### src/rtl/apb_sweep_pkg.sv
// Shared types and defaults for the APB sin-sweep master.
// Latency: n/a (types and constants only).
// Backpressure: n/a.
package apb_sweep_pkg;

    typedef enum logic [2:0] {
        IDLE,
        SPACE,
        W_SETUP,
        W_ACCESS,
        R_SETUP,
        R_ACCESS
    } state_t;

    localparam logic [31:0] DEF_CTRL_ADDR = 32'h0000_0000;
    localparam logic [31:0] DEF_OUT_ADDR  = 32'h0000_0004;

    // APB select is high for both phases of either transfer.
    function automatic logic is_selected(input state_t s);
        return (s == W_SETUP) || (s == W_ACCESS) || (s == R_SETUP) || (s == R_ACCESS);
    endfunction

    function automatic logic is_access(input state_t s);
        return (s == W_ACCESS) || (s == R_ACCESS);
    endfunction

endpackage

### src/rtl/apb_sin_sweep_master_sample_fifo.sv
// Sample buffer between the APB read path and the sample stream.
// Latency: push visible at head the cycle after the push edge (first-word-fall-through).
// Backpressure: full is reported to the writer; push while full is dropped unless a pop frees a slot.
//
// Ports: clk/rst (async, active-high), push/push_dat in, pop in, pop_dat (head) out,
//        full/empty/count status out.
module sample_fifo #(
    parameter int DEPTH = 4,
    parameter int WIDTH = 32
) (
    input  logic                   clk,
    input  logic                   rst,
    input  logic                   push,
    input  logic [WIDTH-1:0]       push_dat,
    input  logic                   pop,
    output logic [WIDTH-1:0]       pop_dat,
    output logic                   full,
    output logic                   empty,
    output logic [$clog2(DEPTH):0] count
);

    localparam int AW = $clog2(DEPTH);
    localparam int CW = AW + 1;

    logic [WIDTH-1:0] mem_q [DEPTH];
    logic [WIDTH-1:0] mem_d [DEPTH];
    logic [AW-1:0]    wr_ptr_q, wr_ptr_d;
    logic [AW-1:0]    rd_ptr_q, rd_ptr_d;
    logic [CW-1:0]    cnt_q, cnt_d;
    logic             do_push;
    logic             do_pop;

    assign full    = (cnt_q == CW'(DEPTH));
    assign empty   = (cnt_q == '0);
    assign count   = cnt_q;
    assign pop_dat = mem_q[rd_ptr_q];

    // A pop in the same cycle frees the slot a push needs when full.
    assign do_pop  = pop && !empty;
    assign do_push = push && (!full || do_pop);

    always_comb begin
        mem_d    = mem_q;
        wr_ptr_d = wr_ptr_q;
        rd_ptr_d = rd_ptr_q;
        if (do_push) begin
            mem_d[wr_ptr_q] = push_dat;
            wr_ptr_d        = wr_ptr_q + AW'(1);
        end
        if (do_pop) begin
            rd_ptr_d = rd_ptr_q + AW'(1);
        end
        cnt_d = cnt_q + CW'(do_push) - CW'(do_pop);
    end

    always_ff @(posedge clk or posedge rst) begin
        if (rst) begin
            for (int i = 0; i < DEPTH; i++) begin
                mem_q[i] <= '0;
            end
            wr_ptr_q <= '0;
            rd_ptr_q <= '0;
            cnt_q    <= '0;
        end else begin
            mem_q    <= mem_d;
            wr_ptr_q <= wr_ptr_d;
            rd_ptr_q <= rd_ptr_d;
            cnt_q    <= cnt_d;
        end
    end

endmodule

### src/rtl/apb_sin_sweep_master.sv
// APB master sweeping n over a range: write n to CTRL_ADDR, read OUT_ADDR, buffer result.
// Latency: start at c0 -> W_SETUP c1, R_ACCESS c4, smp_valid c5; 4 cycles/sample zero-wait.
// Backpressure: full sample buffer parks the FSM in SPACE; slow PREADY stretches ACCESS up to TIMEOUT.
//
// Ports: PCLK/PRESET (async, active-high); start/n_start/n_count control in;
//        busy/done/err status out; APB master PSEL..PWDATA out, PRDATA/PREADY in;
//        sample stream smp_valid/smp_data out, smp_ready in.
module apb_sin_sweep_master
    import apb_sweep_pkg::*;
#(
    parameter logic [31:0] CTRL_ADDR  = DEF_CTRL_ADDR,
    parameter logic [31:0] OUT_ADDR   = DEF_OUT_ADDR,
    parameter int          FIFO_DEPTH = 4,
    parameter int          TIMEOUT    = 16
) (
    input  logic        PCLK,
    input  logic        PRESET,
    input  logic        start,
    input  logic [31:0] n_start,
    input  logic [15:0] n_count,
    output logic        busy,
    output logic        done,
    output logic        err,
    output logic        PSEL,
    output logic        PENABLE,
    output logic        PWRITE,
    output logic [31:0] PADDR,
    output logic [31:0] PWDATA,
    input  logic [31:0] PRDATA,
    input  logic        PREADY,
    output logic        smp_valid,
    input  logic        smp_ready,
    output logic [31:0] smp_data
);

    localparam int CW = $clog2(FIFO_DEPTH) + 1;
    localparam int TW = $clog2(TIMEOUT + 1);

    state_t        state_q, state_d;
    logic [31:0]   n_q, n_d;
    logic [15:0]   rem_q, rem_d;
    logic [TW-1:0] tmo_q, tmo_d;
    logic          busy_q, busy_d;
    logic          done_q, done_d;
    logic          err_q, err_d;
    logic [31:0]   paddr_q, paddr_d;
    logic [31:0]   pwdata_q, pwdata_d;
    logic          pwrite_q, pwrite_d;

    logic          fifo_push;
    logic          fifo_pop;
    logic          fifo_full;
    logic          fifo_empty;
    logic [CW-1:0] fifo_cnt;
    logic          space_after_push;
    logic          tmo_expired;
    logic          abort;

    sample_fifo #(
        .DEPTH (FIFO_DEPTH),
        .WIDTH (32)
    ) u_fifo (
        .clk      (PCLK),
        .rst      (PRESET),
        .push     (fifo_push),
        .push_dat (PRDATA),
        .pop      (fifo_pop),
        .pop_dat  (smp_data),
        .full     (fifo_full),
        .empty    (fifo_empty),
        .count    (fifo_cnt)
    );

    assign fifo_pop  = smp_valid && smp_ready;
    assign smp_valid = !fifo_empty;

    // Occupancy after this cycle's push and any concurrent pop; decides whether
    // the next write may start immediately or must wait in SPACE.
    assign space_after_push = (fifo_cnt + CW'(1) - CW'(fifo_pop)) < CW'(FIFO_DEPTH);

    // This is the TIMEOUT-th PREADY-low cycle of the current ACCESS phase.
    assign tmo_expired = (tmo_q == TW'(TIMEOUT - 1));

    // Select/enable decode straight from the state flop so an async reset
    // drops them in the same cycle.
    assign PSEL    = is_selected(state_q);
    assign PENABLE = is_access(state_q);
    assign PWRITE  = pwrite_q;
    assign PADDR   = paddr_q;
    assign PWDATA  = pwdata_q;
    assign busy    = busy_q;
    assign done    = done_q;
    assign err     = err_q;

    always_comb begin
        state_d   = state_q;
        n_d       = n_q;
        rem_d     = rem_q;
        tmo_d     = tmo_q;
        busy_d    = busy_q;
        done_d    = 1'b0;
        err_d     = err_q;
        paddr_d   = paddr_q;
        pwdata_d  = pwdata_q;
        pwrite_d  = pwrite_q;
        fifo_push = 1'b0;
        abort     = 1'b0;

        case (state_q)
            IDLE: begin
                if (start) begin
                    n_d   = n_start;
                    rem_d = n_count;
                    err_d = 1'b0;
                    if (n_count == 16'd0) begin
                        done_d = 1'b1;
                    end else begin
                        busy_d  = 1'b1;
                        state_d = fifo_full ? SPACE : W_SETUP;
                    end
                end
            end
            SPACE: begin
                if (!fifo_full) begin
                    state_d = W_SETUP;
                end
            end
            W_SETUP: begin
                state_d = W_ACCESS;
                tmo_d   = '0;
            end
            W_ACCESS: begin
                if (PREADY) begin
                    state_d = R_SETUP;
                end else if (tmo_expired) begin
                    abort = 1'b1;
                end else begin
                    tmo_d = tmo_q + TW'(1);
                end
            end
            R_SETUP: begin
                state_d = R_ACCESS;
                tmo_d   = '0;
            end
            R_ACCESS: begin
                if (PREADY) begin
                    fifo_push = 1'b1;
                    n_d       = n_q + 32'd1;
                    rem_d     = rem_q - 16'd1;
                    if (rem_q == 16'd1) begin
                        state_d = IDLE;
                        busy_d  = 1'b0;
                        done_d  = 1'b1;
                    end else begin
                        state_d = space_after_push ? W_SETUP : SPACE;
                    end
                end else if (tmo_expired) begin
                    abort = 1'b1;
                end else begin
                    tmo_d = tmo_q + TW'(1);
                end
            end
            default: begin
                state_d = IDLE;
            end
        endcase

        // Abort keeps whatever samples are already buffered.
        if (abort) begin
            state_d = IDLE;
            busy_d  = 1'b0;
            done_d  = 1'b1;
            err_d   = 1'b1;
        end

        // Address-phase fields are loaded on entry to SETUP and then held,
        // which keeps them stable across ACCESS and while the bus is idle.
        if ((state_d == W_SETUP) && (state_q != W_SETUP)) begin
            paddr_d  = CTRL_ADDR;
            pwrite_d = 1'b1;
            pwdata_d = n_d;
        end
        if ((state_d == R_SETUP) && (state_q != R_SETUP)) begin
            paddr_d  = OUT_ADDR;
            pwrite_d = 1'b0;
        end
    end

    always_ff @(posedge PCLK or posedge PRESET) begin
        if (PRESET) begin
            state_q  <= IDLE;
            n_q      <= '0;
            rem_q    <= '0;
            tmo_q    <= '0;
            busy_q   <= 1'b0;
            done_q   <= 1'b0;
            err_q    <= 1'b0;
            paddr_q  <= '0;
            pwdata_q <= '0;
            pwrite_q <= 1'b0;
        end else begin
            state_q  <= state_d;
            n_q      <= n_d;
            rem_q    <= rem_d;
            tmo_q    <= tmo_d;
            busy_q   <= busy_d;
            done_q   <= done_d;
            err_q    <= err_d;
            paddr_q  <= paddr_d;
            pwdata_q <= pwdata_d;
            pwrite_q <= pwrite_d;
        end
    end

endmodule

### config.mk
export PLATFORM = asap7
export DESIGN_NAME = apb_sin_sweep_master
export DESIGN_NICKNAME = d
export VERILOG_FILES = /design/src/rtl/apb_sweep_pkg.sv /design/src/rtl/apb_sin_sweep_master_sample_fifo.sv /design/src/rtl/apb_sin_sweep_master.sv
export SDC_FILE = /design/constraint.sdc
export NUM_CORES = 1
export LEC_CHECK = 0
export BUFFER_PORTS_ARGS = -buffer_cell BUFx2_ASAP7_75t_R
export CAP_MARGIN = 20
export CORE_MARGIN = 0.5
export CORE_UTILIZATION = 30
export CORNER = BC
export DETAILED_ROUTE_END_ITERATION = 7
export SYNTH_ARGS = -nofsm -noshare
export SYNTH_HDL_FRONTEND = slang
export SYNTH_HIERARCHICAL = 1
export SYNTH_MINIMUM_KEEP_SIZE = 0
export SYNTH_SLANG_ARGS = --single-unit
### constraint.sdc
# times in ps, capacitances in fF
create_clock -name PCLK -period 640 [get_ports PCLK]
set_input_delay 128 -clock PCLK [delete_from_list [all_inputs] [get_ports PCLK]]
set_output_delay 128 -clock PCLK [all_outputs]
set_load 1 [all_outputs]
==> results of run 1 <==
-- cells in the mapped netlist, drive strengths merged (3+ instances only) --
master	instances	share of area [%]
OR2	10	0.48
AND4	11	0.61
NAND2	208	9.9
OA21	208	12
OR4	15	0.84
AOI22	8	0.64
NOR2	16	0.80
XOR2	4	0.35
BUF	116	4.8
AND3	22	1.1
OAI21	17	1.1
INV	170	4.1
AO221	8	0.65
AO32	16	1.0
AO21	128	6.1
OR3	29	1.4
AO22	9	0.65
AOI21	5	0.32
OA211	35	2.2
AND2	20	0.99
OAI22	3	0.24
AOI221	3	0.33
XNOR2	10	0.89
OR5	7	0.45
DFFASRHQN	228	47
-- layout make-up --
class	count	area [um^2]
multi-input cells	804	80.2
tie cells	259	11.3
clock inverters	2	0.452
flip-flops and latches	228	86.4
repair buffers	168	12.9
inverters	170	7.51
well taps	182	5.31
fillers	2852	395
clock buffers	23	5.58
-- power by group through the flow --
stage	Combinational (uW)	Clock [uW]	Sequential, uW
after floorplan	1220	0	1030
after global placement	1410	0	1060
after detailed placement	1420	0	1060
after CTS	1430	449	1050
after global routing	1500	466	1070
final	1420	442	1050
-- kinds of logic (layout without fill, tap and decap cells) --
family	after synthesis	count (layout)
AO/OA/AOI/OAI	446	446
AND/OR/NAND/NOR	343	343
buffers and inverters	286	363
flip-flops	228	228
XOR/XNOR	14	14
other	3	259
adder cells (fa/ha/maj)	1	1
-- stage by stage --
step                setup slack [ps]  util (%)
floorplan                        260         -
finish                           185      34.7
global route                     165      34.7
global placement                 196      33.6
CTS                              177      34.6
detailed placement               193      33.6
-- registers in the layout (all words and copies together) (netlist names) --
register / count
u_fifo/mem_q: 128
PWDATA: 32
n_q: 32
rem_q: 16
tmo_q: 5
state_q: 3
u_fifo/count: 3
u_fifo/rd_ptr_q: 2
u_fifo/wr_ptr_q: 2
PADDR: 1
PWRITE: 1
busy: 1
done: 1
err: 1
-- routing by layer --
layer,share of wire (%),up-vias,routed length (um)
M1,-,4760,-
M4,8.5,114,340
M5,3.5,2,139
M2,41,7416,1660
M3,47,759,1870
M6,0,0,0
M7,0,-,0
-- worst min-delay path by stage --
stage	from	endpoint	slack, ps
final	PWRITE	PWRITE	41
after global routing	PWRITE	PWRITE	42
after CTS	PWRITE	PWRITE	41
after detailed placement	PWRITE	PWRITE	41
after global placement	PWRITE	PWRITE	40
after floorplan	PWRITE	PWRITE	38
==> flow_metrics.tcl, run 1 <==
set metrics [dict create \
    grt_usage_pct 7.20 \
    post_cts_resized 0 \
    ys_seq_area_share_pct 47.2 \
    p_int_uw 1860 \
    r2r-end "u_fifo/mem_q[13]" \
    status "finished, final reports clean" \
    r2r_setup_slack_ps 263 \
    post-route-period-util_pct 71.1 \
    clockPowerShare_pct 15.1 \
    syn2layout_area_growth_pct 14.6 \
    finalPower_uw 2920 \
    synth_async_sr_flop_share_pct 100 \
    cp_slowest_stage_delay_ps 116 \
    critPathSlowestCell "DFFASRHQNx1" \
    synthXorXnorAreaFrac_pct 1.24 \
    power_per_cell_area_nw_per_um2 13900 \
    critical_path_class "reg2out" \
    drv_slew 0 \
    endpoint "smp_data[16]" \
    grt.busiest_layer "M2" \
    synth_simple_gate_area_share_pct 16.9 \
    cts_setup_buffers 0 \
    gp_congestion 0.538 \
    ys_warn_count 33 \
    grt_pass1_vias 11800 \
    cp_num_cells 4 \
    clock_latency_ps 65 \
    die-area_um2 661 \
    numCtsBuffers 15 \
    dpl.cell_count 1809 \
    path_max_fanout 33 \
    overflow 0 \
    vias 13100 \
    finalHoldViolations 0 \
    die_w_um 25.7 \
    synth_compound_area_share_pct 25.5 \
    drt-pass1-iter-count 4 \
    finish.net_count 1732 \
    clockRootBuffer "BUFx8" \
    maxCapViolations 0 \
    port_buffers 156 \
    via_per_inst 7.11 \
    cp_num_buf_inv 3 \
    p_leak_uw 0.106 \
    fin_tns_setup_ps 0 \
    timing.hold.ws_ps 41.3 \
    rows 91 \
    seqPwrFrac_pct 36.1 \
    crit_arrival_ps 327 \
    rsz0062_at_grt "no" \
    p_switching_uw 1060 \
    slew_headroom_pct 25.0 \
    core-area_um2 605 \
    hpwl_um 2580 \
    rr_worst_depth 7 \
    grtUsagem3_pct 13.9 \
    grtUsagem2_pct 18.1 \
    drc 0 \
    fmax_ghz 2.20 \
    post_dp_cell_area_um2 203 \
    cts_max_level 1 \
    die_y_um 25.7 \
    crit_path_end_kind "output port" \
    crit_required_ps 512 \
    grt_max_degree 77 \
    pwr-share-comb_pct 48.8 \
    grt_pass1_wl_um 6340 \
    antennaDiodeCount 0 \
    use_m4_pct 1.74 \
    fin_crit_ps 455 \
    synth-main-ff-cell "DFFASRHQNx1" \
    drt_wl_total_um 4010 \
    ir_worst_vdd_uv 4980 \
    yosys.cell_types.count 43 \
    max_slew.worst_pin.slew_ps 240 \
    cts_num_sinks 228 \
    cts_buffer_depth 3 \
    final_area_um2 210 \
    ys_ff_latch 228 \
    hold_path.class "reg2reg" \
    hold_depth 1 \
    io_pins 188 \
    drive_gt1_share_pct 29.7 \
    post_drt_wl_per_cell_um 2.18 \
    yosys.area_share.adder_pct 0.111 \
    crit_path_start "u_fifo/rd_ptr_q[1]" \
    synth_comb_area_leader "compound AO/OA/AOI/OAI gates" \
    fin_skew_ps 5.46 \
    syn_avg_cell_area_um2 0.139 \
    synthCells 1321 \
    cp_cell_sequence "INVx1 -> BUFx3 -> AO21x1 -> BUFx2" \
    reg2reg_from "state_q[1]" \
    initial_core_util_pct 30.3 \
    ant_nets 0 \
    layout.cells.non_filler 1836 \
    holdBufCountCts 0 \
    drtIter0Drc 257 \
    setup_violations 0 \
    p_sw_share_pct 36.2 \
    cp-start-kind "register" \
    final_cell_mix "DFFASRHQNx1 (228), TIEHIx1 (228), OA21x2 (208), NAND2x1 (208), INVx1 (166)" \
    path_delay_family "buffers and inverters" \
    synth_area_um2 183 \
    clk_pin_slew_worst_paths_ps 16 \
    cts_tree "built" \
]
No activity file was read; power rests on OpenSTA's default activity.
==> run 2: changes to the inputs <==
==> constraint.sdc (replaced) <==
# times in ps, capacitances in fF
create_clock -name PCLK -period 427 [get_ports PCLK]
set_input_delay 85.4 -clock PCLK [delete_from_list [all_inputs] [get_ports PCLK]]
set_output_delay 85.4 -clock PCLK [all_outputs]
set_load 1 [all_outputs]
==> flow_metrics.tcl, run 2 (synthesis results as in run 1) <==
set metrics [dict create \
    post_cts_resized 0 \
    fin_tns_setup_ps 0 \
    die_w_um 25.7 \
    cts_num_sinks 228 \
    gp_congestion 0.543 \
    post_drt_wl_per_cell_um 2.14 \
    reg2reg_from "state_q[1]" \
    numCtsBuffers 15 \
    core-area_um2 605 \
    rsz0062_at_grt "no" \
    drtIter0Drc 256 \
    clock_latency_ps 65 \
    drt-pass1-iter-count 4 \
    hold_path.class "in2async" \
    overflow 0 \
    initial_core_util_pct 30.3 \
    fmax_ghz 2.68 \
    final_cell_mix "DFFASRHQNx1 (228), TIEHIx1 (228), OA21x2 (208), NAND2x1 (208), INVx1 (166)" \
    holdBufCountCts 0 \
    post_dp_cell_area_um2 205 \
    ir_worst_vdd_uv 4850 \
    crit_arrival_ps 288 \
    drt-m2-wl_um 1620 \
    die-area_um2 661 \
    vias 13000 \
    crit_path_start "u_fifo/rd_ptr_q[0]" \
    drt_wl_total_um 3960 \
    critical_path_class "reg2out" \
    cts_setup_buffers 0 \
    p_leak_uw 0.108 \
    post-route-period-util_pct 87.5 \
    status "finished, final reports clean" \
    slew_headroom_pct 34.4 \
    largest_reg_flops 128 \
    grt_pass1_wl_um 6350 \
    clk_pin_slew_worst_paths_ps 12 \
    final_area_um2 211 \
    grt_pass1_vias 11900 \
    power_per_cell_area_nw_per_um2 20700 \
    cp-start-kind "register" \
    cts_max_level 1 \
    drc 0 \
    route.m3.wl_um 1890 \
    maxCapViolations 0 \
    antennaDiodeCount 0 \
    fillers 2875 \
    fin_crit_ps 373 \
    dpl.cell_count 1828 \
    cts_buffer_depth 3 \
    fin_skew_ps 5.93 \
    cts_tree "built" \
    r2r_setup_slack_ps 103 \
    path_max_fanout 72 \
    r2r-end "u_fifo/mem_q[107]" \
    final_core_util_pct 35.0 \
    layout.cells.non_filler 1851 \
    drv_slew 0 \
    finish.net_count 1749 \
    finalPower_uw 4380 \
    setup_violations 0 \
    grt_usage_pct 7.21 \
    rr_worst_depth 9 \
    hpwl_um 2730 \
    drive_gt1_share_pct 30.3 \
    via_per_inst 7.01 \
    port_buffers 156 \
    largest_register "u_fifo/mem_q" \
    die_y_um 25.7 \
    io_pins 188 \
    grt_max_degree 74 \
    crit_path_end_kind "output port" \
    rows 91 \
    endpoint "smp_data[11]" \
    clockRootBuffer "BUFx8" \
    finalHoldViolations 0 \
    ant_nets 0 \
    crit_required_ps 342 \
    wl_m4_um 333 \
    syn2layout_area_growth_pct 15.5 \
    max_slew.worst_pin.slew_ps 210 \
]
run 2: critical path: stages, from the launching register on:
cell	delay, ps
DFFASRHQNx1	48
BUFx6f	22
OA211x2	56
AO21x1	17
BUFx2	14
run 2: through the flow:
step / hold slack (ps) / setup slack, ps
floorplan: 38.2 / 89.9
global placement: 39.7 / 74.3
detailed placement: 39.6 / 70.2
CTS: 24.3 / 70.2
global route: 25.5 / 54.2
finish: 27.6 / 53.5
run 2: layer usage:
metal | vias to the layer above | GRT usage (%) | share of wire (%)
M3 | 710 | 14.3 | 48
M4 | 110 | 1.73 | 8.4
M6 | 0 | 0 | 0
M2 | 7368 | 17.9 | 41
M1 | 4792 | - | -
M7 | - | 0 | 0
M5 | 2 | 1.41 | 2.9
run 2: power breakdown:
group / leakage [uW] / total [uW] / switching [uW] / internal [uW]
combinational: 0.0749 / 2140 / 996 / 1140
clock: 0.00576 / 672 / 300 / 372
sequential: 0.0274 / 1570 / 295 / 1280
total: 0.108 / 4380 / 1590 / 2790
run 2: final cells by class:
class                      count  area (um^2)  share of cell area [%]
tap                          182         5.31                    2.51
timing repair buffer         185         14.6                    6.91
clock inverter                 2        0.496                   0.234
sequential                   228         86.4                    40.9
tie                          259         11.3                    5.36
multi-input combinational    804         80.2                    37.9
clock buffer                  21         5.60                    2.65
inverter                     170         7.51                    3.55
run 2: how the worst min path moves through the flow:
| stage | from | to | slack (ps) | depth (start not counted) |
|---|---|---|---|---|
| final | PRESET | u_fifo/mem_q[25] | 28 | 2 |
| after global routing | PRESET | u_fifo/mem_q[24] | 25 | 2 |
| after CTS | PRESET | u_fifo/mem_q[25] | 24 | 2 |
| after detailed placement | PWRITE | PWRITE | 40 | 1 |
| after global placement | PWRITE | PWRITE | 40 | 1 |
| after floorplan | PWRITE | PWRITE | 38 | 1 |
==> run 3: changes to the inputs <==
==> constraint.sdc (replaced) <==
# times in ps, capacitances in fF
create_clock -name PCLK -period 320 [get_ports PCLK]
set_input_delay 64 -clock PCLK [delete_from_list [all_inputs] [get_ports PCLK]]
set_output_delay 64 -clock PCLK [all_outputs]
set_load 1 [all_outputs]
==> flow_metrics.tcl, run 3 (synthesis results as in run 1) <==
set metrics [dict create \
    power_per_cell_area_nw_per_um2 27400 \
    grt_usage_pct 7.26 \
    clockRootBuffer "BUFx8" \
    rr_worst_depth 10 \
    die_y_um 25.7 \
    r2r-end "PWDATA[20]" \
    post_drt_wl_per_cell_um 2.17 \
    seqPwrFrac_pct 35.7 \
    io_pins 188 \
    antennaDiodeCount 0 \
    drt_wl_total_um 4070 \
    crit_path_start "u_fifo/rd_ptr_q[0]" \
    finish.net_count 1769 \
    r2r_setup_slack_ps 18 \
    core-area_um2 605 \
    crit_path_end_kind "output port" \
    gp_congestion 0.545 \
    cp_cell_sequence "BUFx6f -> BUFx6f -> NAND2x1 -> OA211x2 -> AO21x1 -> BUFx2" \
    post-route-period-util_pct 94.9 \
    grt_pass1_vias 12200 \
    reg2reg_from "u_fifo/count[1]" \
    fmax_ghz 3.29 \
    finalHoldViolations 0 \
    drive_gt1_share_pct 31.3 \
    crit_path_frequent_cell "BUFx6f" \
    die_w_um 25.7 \
    clock_latency_ps 67 \
    p_int_uw 3680 \
    p_leak_uw 0.110 \
    cts_buffer_depth 3 \
    syn2layout_area_growth_pct 16.8 \
    clk_pin_slew_worst_paths_ps 19 \
    endpoint "smp_data[11]" \
    fin_skew_ps 7.07 \
    via_per_inst 6.98 \
    cts_num_sinks 228 \
    ir_worst_vdd_uv 6400 \
    post_cts_resized 0 \
    critPathSlowestCell "DFFASRHQNx1" \
    initial_core_util_pct 30.3 \
    overflow 0 \
    drtIter0Drc 359 \
    cp-start-kind "register" \
    cts_max_level 1 \
    cp_slowest_stage_delay_ps 52 \
    fin_tns_setup_ps 0 \
    holdBufCountCts 0 \
    layout.cells.non_filler 1874 \
    route.m3.wl_um 1960 \
    final_cell_mix "DFFASRHQNx1 (228), TIEHIx1 (228), OA21x2 (208), NAND2x1 (208), INVx1 (166)" \
    status "finished, final reports clean" \
    die-area_um2 661 \
    wl_m4_um 353 \
    largest_register "u_fifo/mem_q" \
    dpl.cell_count 1845 \
    grt_max_degree 39 \
    maxCapViolations 0 \
    rows 91 \
    hold_path.class "in2reg" \
    drt-m2-wl_um 1640 \
    final_core_util_pct 35.4 \
    pwr-share-comb_pct 49.5 \
    slew_headroom_pct 63.5 \
    hpwl_um 2810 \
    cts_tree "built" \
    port_buffers 156 \
    rsz0062_at_grt "no" \
    critical_path_class "reg2out" \
    ant_nets 0 \
    p_sw_share_pct 37.3 \
    grt_pass1_wl_um 6390 \
    largest_reg_flops 128 \
    fillers 2848 \
    path_max_fanout 36 \
    crit_required_ps 256 \
    vias 13100 \
    drt-pass1-iter-count 4 \
    numCtsBuffers 15 \
    clockPowerShare_pct 14.8 \
    max_slew.worst_pin.slew_ps 117 \
    p_switching_uw 2180 \
    fin_crit_ps 304 \
    crit_arrival_ps 240 \
    drv_slew 0 \
    setup_violations 0 \
    drc 0 \
]
-- run 3: changes by cell type in the layout (fill, tap and decap cells not counted), sizes merged --
cell / change
INV: +5
BUF: +15
CKINVDC: +3
-- run 3: area by class of cell --
cell class / instances / area [um^2] / share of cell area (%)
Multi-Input combinational cell: 804 / 80.2 / 37.5
Sequential cell: 228 / 86.4 / 40.4
Tap cell: 182 / 5.31 / 2.48
Clock buffer: 16 / 4.55 / 2.13
Tie cell: 259 / 11.3 / 5.30
Timing Repair Buffer: 205 / 16.6 / 7.76
Clock inverter: 10 / 1.94 / 0.907
Inverter: 170 / 7.51 / 3.51
-- run 3: how the worst min path moves through the flow --
stage	from	end	slack, ps	depth (start not counted)
final	n_start[10]	n_q[10]	13	2
after CTS	n_count[10]	rem_q[10]	10	3
after floorplan	PWRITE	PWRITE	38	1
after global routing	n_start[10]	n_q[10]	10	2
after detailed placement	PWRITE	PWRITE	40	1
after global placement	PWRITE	PWRITE	40	1
-- run 3: power groups by stage --
stage | Clock, uW | Combinational, uW | Sequential [uW]
global placement | 0 | 2860 | 2120
CTS | 884 | 2910 | 2090
floorplan | 0 | 2430 | 2050
global route | 916 | 3040 | 2120
finish | 869 | 2900 | 2090
detailed placement | 0 | 2890 | 2120
-- run 3: routing by layer --
layer  share of wire, %  track usage (%)
M3                   48             14.6
M5                  2.9             1.50
M4                  8.7             1.95
M7                    0                0
M2                   40             17.5
M6                    0                0
-- run 3: critical path, delay by kind of cell (launching register included) --
| kind | cells | cell delay [ps] |
|---|---|---|
| buf+inv | 3 | 57 |
| flops | 1 | 52 |
| simple gates | 1 | 9 |
| compound gates | 2 | 43 |
-- run 3: what timing repair did --
| item | CTS | global route |
|---|---|---|
| endpoints found under the setup margin | 7 | 0 |
| hold endpoints to repair | 0 | 0 |
| setup buffers | 3 | 0 |
-- run 3: per-stage QoR --
stage	setup WS [ps]	hold WS [ps]	total power (uW)	area (um^2)
after detailed placement	8.75	40.1	5010	207
after global placement	9.31	39.8	4980	207
after CTS	20.3	9.89	5890	214
after global routing	10.3	10.4	6070	214
after floorplan	4.30	38.2	4480	194
final	16.5	12.7	5860	214
